`src/rtl/instruction_loader.sv`:
```
// ---------------------------------------------------------------------------
// instruction_loader
//
// Assembles a big-endian byte stream into 32-bit instruction words and writes
// them into instruction memory starting at BASE_ADDR. It also keeps a
// modulo-2^32 checksum of every word written in the current or last load.
//
// Parameters
//   BASE_ADDR  : byte address of the first word written (bits [1:0] ignored)
//
// Ports
//   CLOCK      : single clock, rising edge
//   RESET      : asynchronous, active-high reset
//   start      : one-cycle load request, honoured only while idle
//   load_len   : number of 32-bit words to load, sampled with start
//   abort      : terminates a load in progress
//   byte_in    : program byte stream
//   byte_valid : byte_in is valid this cycle
//   byte_ready : loader accepts byte_in this cycle
//   wr_en      : instruction-memory write strobe, one cycle per word
//   wr_addr    : byte address of the word being written
//   wr_data    : assembled instruction word
//   busy       : high whenever the loader is not idle
//   done       : one-cycle pulse on normal completion
//   checksum   : sum of all words written in the current/last load
// ---------------------------------------------------------------------------
module instruction_loader #(
    parameter logic [12:0] BASE_ADDR = 13'h0000
) (
    input  logic        CLOCK,
    input  logic        RESET,
    input  logic        start,
    input  logic [10:0] load_len,
    input  logic        abort,
    input  logic [7:0]  byte_in,
    input  logic        byte_valid,
    output logic        byte_ready,
    output logic        wr_en,
    output logic [12:0] wr_addr,
    output logic [31:0] wr_data,
    output logic        busy,
    output logic        done,
    output logic [31:0] checksum
);

    typedef enum logic [1:0] {
        IDLE    = 2'd0,
        COLLECT = 2'd1,
        WRITE   = 2'd2,
        DONE    = 2'd3
    } state_t;

    // Word-aligned start address; the low two bits of BASE_ADDR are dropped.
    localparam logic [12:0] START_ADDR = {BASE_ADDR[12:2], 2'b00};

    state_t      state;
    state_t      state_nxt;

    logic [12:0] addr_cnt;
    logic [10:0] word_cnt;
    logic [1:0]  byte_idx;
    logic [31:0] word_acc;
    logic [12:0] wr_addr_q;
    logic [31:0] wr_data_q;
    logic [31:0] checksum_q;

    logic        byte_take;
    logic        last_byte;

    // Abort wins over a byte handshake: a byte arriving with abort belongs to
    // a word that is being discarded anyway.
    assign byte_take = (state == COLLECT) && byte_valid && !abort;
    assign last_byte = byte_take && (byte_idx == 2'd3);

    assign wr_addr  = wr_addr_q;
    assign wr_data  = wr_data_q;
    assign checksum = checksum_q;

    // ---------------------------------------------------------------------
    // State register
    // ---------------------------------------------------------------------
    always_ff @(posedge CLOCK or posedge RESET) begin
        if (RESET) begin
            state <= IDLE;
        end else begin
            state <= state_nxt;
        end
    end

    // ---------------------------------------------------------------------
    // Next-state and control outputs
    // ---------------------------------------------------------------------
    always_comb begin
        state_nxt  = state;
        byte_ready = 1'b0;
        wr_en      = 1'b0;
        busy       = 1'b1;
        done       = 1'b0;

        case (state)
            IDLE: begin
                busy = 1'b0;
                if (start) begin
                    state_nxt = (load_len == 11'd0) ? DONE : COLLECT;
                end
            end
            COLLECT: begin
                byte_ready = 1'b1;
                if (abort) begin
                    state_nxt = IDLE;
                end else if (last_byte) begin
                    state_nxt = WRITE;
                end
            end
            WRITE: begin
                // The word is committed even when abort arrives this cycle.
                wr_en = 1'b1;
                if (abort) begin
                    state_nxt = IDLE;
                end else if (word_cnt == 11'd1) begin
                    state_nxt = DONE;
                end else begin
                    state_nxt = COLLECT;
                end
            end
            DONE: begin
                done      = 1'b1;
                state_nxt = IDLE;
            end
            default: begin
                state_nxt = IDLE;
            end
        endcase
    end

    // ---------------------------------------------------------------------
    // Counters, word assembly, write registers and checksum
    // ---------------------------------------------------------------------
    always_ff @(posedge CLOCK or posedge RESET) begin
        if (RESET) begin
            addr_cnt   <= 13'd0;
            word_cnt   <= 11'd0;
            byte_idx   <= 2'd0;
            word_acc   <= 32'd0;
            wr_addr_q  <= 13'd0;
            wr_data_q  <= 32'd0;
            checksum_q <= 32'd0;
        end else begin
            case (state)
                IDLE: begin
                    if (start) begin
                        addr_cnt   <= START_ADDR;
                        word_cnt   <= load_len;
                        byte_idx   <= 2'd0;
                        checksum_q <= 32'd0;
                    end
                end
                COLLECT: begin
                    if (byte_take) begin
                        // Shifting left leaves the first byte in [31:24].
                        word_acc <= {word_acc[23:0], byte_in};
                        byte_idx <= byte_idx + 2'd1;
                    end
                    // Write registers load only here so they hold their
                    // value everywhere outside WRITE.
                    if (last_byte) begin
                        wr_addr_q <= addr_cnt;
                        wr_data_q <= {word_acc[23:0], byte_in};
                    end
                end
                WRITE: begin
                    checksum_q <= checksum_q + wr_data_q;
                    addr_cnt   <= addr_cnt + 13'd4;
                    word_cnt   <= word_cnt - 11'd1;
                    byte_idx   <= 2'd0;
                end
                default: begin
                end
            endcase
        end
    end

endmodule

```
`config.mk`:
```
export PLATFORM = ihp-sg13g2
export DESIGN_NAME = instruction_loader
export DESIGN_NICKNAME = d
export VERILOG_FILES = /design/src/rtl/instruction_loader.sv
export SDC_FILE = /design/constraint.sdc
export NUM_CORES = 1
export LEC_CHECK = 0
export BUFFER_PORTS_ARGS = -buffer_cell sg13g2_buf_2
export CAP_MARGIN = 0
export CORE_MARGIN = 35
export CORE_UTILIZATION = 54
export DETAILED_ROUTE_END_ITERATION = 12
export GPL_TIMING_DRIVEN = 1
export MAX_ROUTING_LAYER = Metal4
export PLACE_DENSITY = 0.77
export SLEW_MARGIN = 20
export SYNTH_ARGS = -nofsm -noshare
export SYNTH_HDL_FRONTEND = slang
export SYNTH_SLANG_ARGS = --single-unit
```
`constraint.sdc`:
```
create_clock -name CLOCK -period 3.35 [get_ports CLOCK]
set_clock_uncertainty 0.1 [all_clocks]
set_input_delay 0.5025 -clock CLOCK [delete_from_list [all_inputs] [get_ports CLOCK]]
set_output_delay 0.5025 -clock CLOCK [all_outputs]
set_load 0.005 [all_outputs]
```
==> results of run 1 <==
==> power breakdown <==
| group | switching [µW] | internal (µW) |
|---|---|---|
| Sequential | 227 | 2470 |
| Clock | 565 | 1410 |
| Combinational | 529 | 385 |
| Total | 1320 | 4270 |
==> kinds of logic (layout without fill, tap and decap cells) <==
group | Yosys count | after routing
buffers and inverters | 91 | 253
flip-flops | 125 | 125
AND/OR/NAND/NOR | 251 | 251
other | 1 | 2
multiplexers | 60 | 60
XOR/XNOR | 31 | 31
AO/OA/AOI/OAI | 191 | 191
==> worst max-delay path by stage <==
stage                                      start                        to  slack (ns)  cells after the start
after floorplan                            RESET  addr_cnt[10]$_DFFE_PP0P_        0.40                      1
after CTS                 wr_data[0]$_DFFE_PP0P_  checksum[30]$_DFFE_PP0P_        0.36                     14
final                     wr_data[0]$_DFFE_PP0P_  checksum[30]$_DFFE_PP0P_        0.35                     14
after global placement    wr_data[4]$_DFFE_PP0P_  checksum[30]$_DFFE_PP0P_        0.59                     14
after global routing      wr_data[0]$_DFFE_PP0P_  checksum[30]$_DFFE_PP0P_        0.08                     14
after detailed placement  wr_data[4]$_DFFE_PP0P_  checksum[30]$_DFFE_PP0P_        0.43                     14
==> Yosys cell counts, drive strengths merged, types with 12 or more instances <==
cell type	n	area share, %
a21oi	44	3.3
a22oi	19	1.7
mux2	60	8.7
inv	42	1.8
or2	19	1.4
nor2	45	2.6
dfrbpq	125	49
nor3	18	1.3
a221oi	12	1.4
o21ai	96	7.0
buf	49	3.5
nand2	70	4.1
xor2	17	2.0
a21o	20	2.0
nand3	22	1.6
and2	13	0.94
xnor2	14	1.6
==> flip-flops by register name (all words and copies together) (netlist names) <==
name and flops:
state 2, addr_cnt 11, wr_addr 11, word_acc 24, wr_data 32, checksum 32, word_cnt 11, byte_idx 2
==> critical path, cell delays in order (launching register included) <==
cell      delay [ns]
dfrbpq_1        0.26
nand2_2         0.11
o21ai_1         0.17
a21o_1          0.18
nand4_1         0.11
a221oi_1        0.26
a221oi_1        0.21
a21oi_1         0.20
nor4_1          0.12
nor4_2          0.27
or4_1           0.16
nand4_1         0.32
o21ai_1         0.21
nand2b_1        0.11
nand3_1         0.08
==> per-layer routing <==
layer | global-route usage [%] | share of wire (%) | up-vias
Metal3 | 12.1 | 46 | 176
Metal2 | 17.9 | 51 | 2782
Metal4 | 0.0531 | 3.3 | 0
Metal5 | - | 0 | -
Metal1 | - | - | 3053
==> layout make-up <==
type                       instances  share of cell area (%)
timing repair buffer             159                    8.97
clock buffer                      49                    10.1
inverter                          42                    1.53
clock inverter                     3                   0.109
tie                                2                  0.0973
sequential                       125                    41.0
multi-input combinational        533                    38.2
==> per-stage QoR <==
stage | util, % | cell area (µm²) | total power (µW) | setup slack (ns) | std cells
floorplan | - | 12500 | 3270 | 0.401 | 751
global placement | 59.9 | 13400 | 3570 | 0.593 | 861
detailed placement | 59.9 | 13400 | 3620 | 0.428 | 861
CTS | 66.7 | 14900 | 5610 | 0.363 | 913
global route | 66.7 | 14900 | 5820 | 0.0800 | 913
finish | 66.7 | 14900 | 5590 | 0.346 | 913
==> flow_summary_export.csv, run 1 <==
group,metric,value,unit
synth,synth.avg_cell_area,16.7,µm²
cts,cts_sinks,125,
floorplan,top_level_ports,105,
timing,holdWs,0.190,ns
synth,synth_compound_area_share,15.3,%
timing,tightestPinTransition,0.417,ns
synth,synthMuxAreaShare,8.72,%
power,leakage,0.574,µW
cts,numCtsBuffers,49,
timing,max_slew_margin,83.4,%
detailed_routing,drt-metal2-wl,14.1,mm
synth,yosys.cell_types.count,35,
run_status,status,"finished with violations",
detailed_routing,finalWirelength,27.6,mm
worst_setup_path,cp.required,3.49,ns
synth,synth_comb_area_leader,"simple AND/OR/NAND/NOR gates",
global_routing,antenna_found_initial,0,
floorplan,initial_core_util,55.9,%
timing,setup_viol,0,
timing,hold_viol_final,0,
placed_design,routabilityCongestion,0.678,
finish,fillCellCount,1065,
detailed_routing,wire_per_inst,30.2,µm
synth,synth_seq_cells,125,
global_routing,grt_overflow,0,
worst_setup_path,critPathLaunchType,"flop",
finish,multi_input_area,5700,µm²
cts,h-tree-depth,5,
synth,synthXorXnorAreaFrac,3.60,%
placed_design,portBuffers,102,
timing,layout_worst_path_cycle_share,89.7,%
worst_setup_path,ff2ff_setup_slack,0.35,ns
timing,max_freq,333,MHz
timing,rsz0062_at_grt,"no",
finish,final_common_cell,"dfrbpq_1",
global_routing,first_global_vias,6026,
worst_setup_path,worstReg2RegEnd,"checksum[30]$_DFFE_PP0P_",
timing,finalSetupTns,0,ns
worst_setup_path,cp-end-kind,"flop",
finish,drive_gt1_share,17.2,%
cts,cts_tree,"done",
worst_setup_path,crit_type,"flop to flop",
timing,period_needed,3.00,ns
global_routing,grt_use_total,10.2,%
finish,diodes,0,
worst_setup_path,r2r-start,"wr_data[0]$_DFFE_PP0P_",
cts,root_buffer,"buf_8",
synth,seq_area_frac_synth,49.0,%
detailed_routing,vias_per_cell,6.58,
worst_setup_path,r2r.worst_path.cells,14,
power,powerDensity,375,nW/µm²
timing,maxSlewViolCount,0,
cts,cts_setup_buffers,0,
floorplan,dieArea,49300,µm²
detailed_routing,drt_iter0_markers,469,
floorplan,tap_cells,0,
detailed_routing,metal3_length,12.6,mm
detailed_routing,dr_total_vias,6011,
detailed_routing,drtPass1Iterations,5,
job,cap_viol_max_count,0,
floorplan,die_w,222,µm
hold_path,hold_depth,2,
cts,clk_latency,0.37,ns
worst_setup_path,worstPathMaxFanout,6,
hold_path,hp-class,"flop to flop",
finish,layout.nets,936,
cts,cts.path.max_buffers,3,
global_routing,grt_pass1_wl,41.8,mm
global_routing,grt_max_degree,17,
timing,drv_fanout,1,
floorplan,coreArea,22400,µm²
cts,hold_buffers,0,
floorplan,num_rows,39,
hold_path,holdPathEnd,"wr_data[24]$_DFFE_PP0P_",
finish,syn2layout_area_growth,19.5,%
placed_design,dp_hpwl,21.3,mm
run_status,violations,"max-fanout violations",
worst_setup_path,crit_arrival,3.14,ns
cts,clk_pin_slew,0.03,ns
detailed_routing,drtAntennaViolNets,0,
cts,ctsResizeCount,0,
power,vdd_drop_max,0.0111,V
synth,ys.flop_type,"dfrbpq_1",
finish,layout_common_cells,"dfrbpq_1 (125), buf_2 (102), o21ai_1 (96), nand2_1 (69), mux2_1 (60)",
detailed_routing,wl_metal4,908,µm
synth,synth-simple-area-share,18.0,%
hold_path,min_from,"word_acc[16]$_DFFE_PP0P_",
floorplan,die_y,222,µm
synth,synth_warnings,1,
detailed_routing,drc,0,
finish,seq_area,6120,µm²
synth,syn_area,12500,µm²
synth,syn_inst,750,
No activity file was read; power rests on OpenSTA's default activity.
==> inputs of run 2 (changes only) <==
Settings changed: ABC_AREA set to 1, PLACE_DENSITY 0.77 to 0.78.
==> flow_summary_export.csv, run 2 <==
group,metric,value,unit
job,cap_viol_max_count,0,
run_status,violations,"max-fanout violations",
worst_setup_path,worst-path-stages,33,
worst_setup_path,critPathLaunchType,"flop",
global_routing,grt_use_total,9.05,%
hold_path,hold_depth,2,
floorplan,die_y,217,µm
floorplan,die_w,217,µm
finish,syn2layout_area_growth,22.5,%
synth,syn_area,11600,µm²
detailed_routing,drtAntennaViolNets,0,
global_routing,grt_pass1_wl,36.7,mm
finish,final_common_cell,"dfrbpq_1",
finish,stdcell_area,14300,µm²
power,powerDensity,457,nW/µm²
global_routing,antenna_found_initial,0,
global_routing,grt_max_degree,17,
placed_design,portBuffers,102,
finish,diodes,0,
floorplan,initial_core_util,55.3,%
cts,cts_tree,"done",
finish,final_cells,983,
worst_setup_path,worstReg2RegEnd,"checksum[31]$_DFFE_PP0P_",
hold_path,holdPathEnd,"word_acc[20]$_DFFE_PP0P_",
timing,maxSlewViolCount,0,
detailed_routing,drc,0,
finish,fillCellCount,1015,
cts,h-tree-depth,5,
detailed_routing,drtPass1Iterations,4,
synth,synth_area_leader_cell,"dfrbpq_1",
worst_setup_path,r2r-start,"wr_data[0]$_DFFE_PP0P_",
synth,ys_top_cells_by_count,"dfrbpq_1 (125), inv_1 (121), nor2_1 (115)",
worst_setup_path,cp_slowest_cell,"dfrbpq_1",
detailed_routing,drt_iter0_markers,270,
cts,hold_buffers,0,
worst_setup_path,cp-end-kind,"flop",
timing,period_needed,2.61,ns
worst_setup_path,worstPathMaxFanout,4,
power,vdd_drop_max,0.0166,V
power,leakage,0.523,µW
cts,cts.path.max_buffers,3,
synth,synth-simple-area-share,22.1,%
global_routing,first_global_vias,5682,
detailed_routing,dr_total_vias,5641,
cts,numCtsBuffers,49,
placed_design,dp_hpwl,18.2,mm
timing,layout_worst_path_cycle_share,77.8,%
synth,synth_seq_cells,125,
detailed_routing,vias_per_cell,5.74,
worst_setup_path,crit_arrival,2.75,ns
run_status,status,"finished with violations",
synth,synth_warnings,1,
timing,drv_fanout,1,
synth,ys.flop_type,"dfrbpq_1",
floorplan,top_level_ports,105,
worst_setup_path,path_delay_family,"simple AND/OR/NAND/NOR gates",
synth,syn_inst,803,
global_routing,grt_overflow,0,
synth,yosys.cell_types.count,26,
synth,synth.avg_cell_area,14.5,µm²
cts,root_buffer,"buf_8",
floorplan,dieArea,47000,µm²
detailed_routing,wire_per_inst,23.9,µm
timing,tightestPinTransition,0.306,ns
finish,postLayoutCoreUtil,67.8,%
placed_design,routabilityCongestion,0.647,
synth,synthXorXnorAreaFrac,1.37,%
timing,hold_viol_final,0,
timing,finalSetupTns,0,ns
timing,setup_viol,0,
worst_setup_path,ff2ff_setup_slack,0.74,ns
detailed_routing,finalWirelength,23.5,mm
placed_design,placed_area,12700,µm²
worst_setup_path,max_stage_delay,0.21,ns
worst_setup_path,r2r.worst_path.cells,33,
timing,rsz0062_at_grt,"no",
hold_path,min_from,"word_acc[20]$_DFFE_PP0P_",
cts,ctsResizeCount,0,
cts,clk_pin_slew,0.02,ns
hold_path,hp-class,"flop to flop",
cts,cts_sinks,125,
synth,yosysMostFrequentCell,"dfrbpq_1",
placed_design,place_inst,931,
floorplan,coreArea,21000,µm²
timing,max_slew_margin,87.8,%
cts,cts_setup_buffers,0,
synth,synth_comb_area_leader,"simple AND/OR/NAND/NOR gates",
synth,synth_compound_area_share,14.7,%
worst_setup_path,cp_num_buf_inv,0,
worst_setup_path,cp_common_cell,"nand2_2",
floorplan,tap_cells,0,
finish,drive_gt1_share,18.0,%
synth,synthMuxAreaShare,1.56,%
synth,seq_area_frac_synth,52.6,%
finish,layout_common_cells,"dfrbpq_1 (125), inv_1 (124), nor2_1 (115), nand2_1 (111), buf_2 (102)",
cts,clk_latency,0.36,ns
timing,max_freq,384,MHz
finish,layout.nets,1006,
synth,synth_area_leaders,"dfrbpq_1 (53%), o21ai_1 (7.3%), nor2_1 (7.2%), nand2_1 (6.9%), a21oi_1 (6.2%)",
floorplan,num_rows,38,
synth,synth_top_area_share,52.6,%
worst_setup_path,cp.required,3.49,ns
worst_setup_path,crit_type,"flop to flop",
-- run 2: worst max path at each step --
stage / to / slack (ns) / start
floorplan: addr_cnt[10]$_DFFE_PP0P_ / 0.40 / RESET
global placement: checksum[31]$_DFFE_PP0P_ / 0.83 / wr_data[0]$_DFFE_PP0P_
detailed placement: checksum[31]$_DFFE_PP0P_ / 0.77 / wr_data[0]$_DFFE_PP0P_
CTS: checksum[31]$_DFFE_PP0P_ / 0.75 / wr_data[0]$_DFFE_PP0P_
global route: checksum[21]$_DFFE_PP0P_ / 0.46 / wr_data[0]$_DFFE_PP0P_
finish: checksum[31]$_DFFE_PP0P_ / 0.74 / wr_data[0]$_DFFE_PP0P_
-- run 2: stage by stage --
stage	hold WS [ns]	worst slack, ns	total power (µW)
floorplan	0.161	0.401	3950
global placement	0.173	0.829	4530
detailed placement	0.182	0.767	4560
CTS	0.189	0.754	6550
global route	0.189	0.456	6870
finish	0.186	0.744	6510
-- run 2: per-layer routing --
metal | GRT usage, % | wire (µm) | vias to the layer above
Metal1 | - | - | 3026
Metal4 | 0 | 441 | 0
Metal2 | 15.9 | 12600 | 2522
Metal3 | 10.8 | 10500 | 93
Metal5 | - | 0 | -
-- run 2: worst min-delay path, stage by stage (launching register included) --
cell      delay (ns)
dfrbpq_1        0.17
nand2_1         0.04
o21ai_1         0.04
-- run 2: logic make-up (layout without fill, tap and decap cells) --
logic type | after synthesis | after routing
compound gates | 184 | 184
xor+xnor | 11 | 11
buf+inv | 149 | 328
flops | 125 | 125
mux | 10 | 10
other cells | 1 | 2
simple gates | 323 | 323
-- run 2: cell type report --
cell class | count | area, µm² | area share (%)
Inverter | 121 | 659 | 4.62
Tie cell | 2 | 14.5 | 0.102
Timing Repair Buffer | 155 | 1310 | 9.19
Multi-Input combinational cell | 528 | 4620 | 32.4
Clock buffer | 49 | 1500 | 10.6
Clock inverter | 3 | 16.3 | 0.115
Sequential cell | 125 | 6120 | 43.0
-- run 2: power breakdown --
part	internal, µW	switching [µW]	total [µW]
sequential	2780	285	3070
clock	1410	554	1970
combinational	585	889	1470
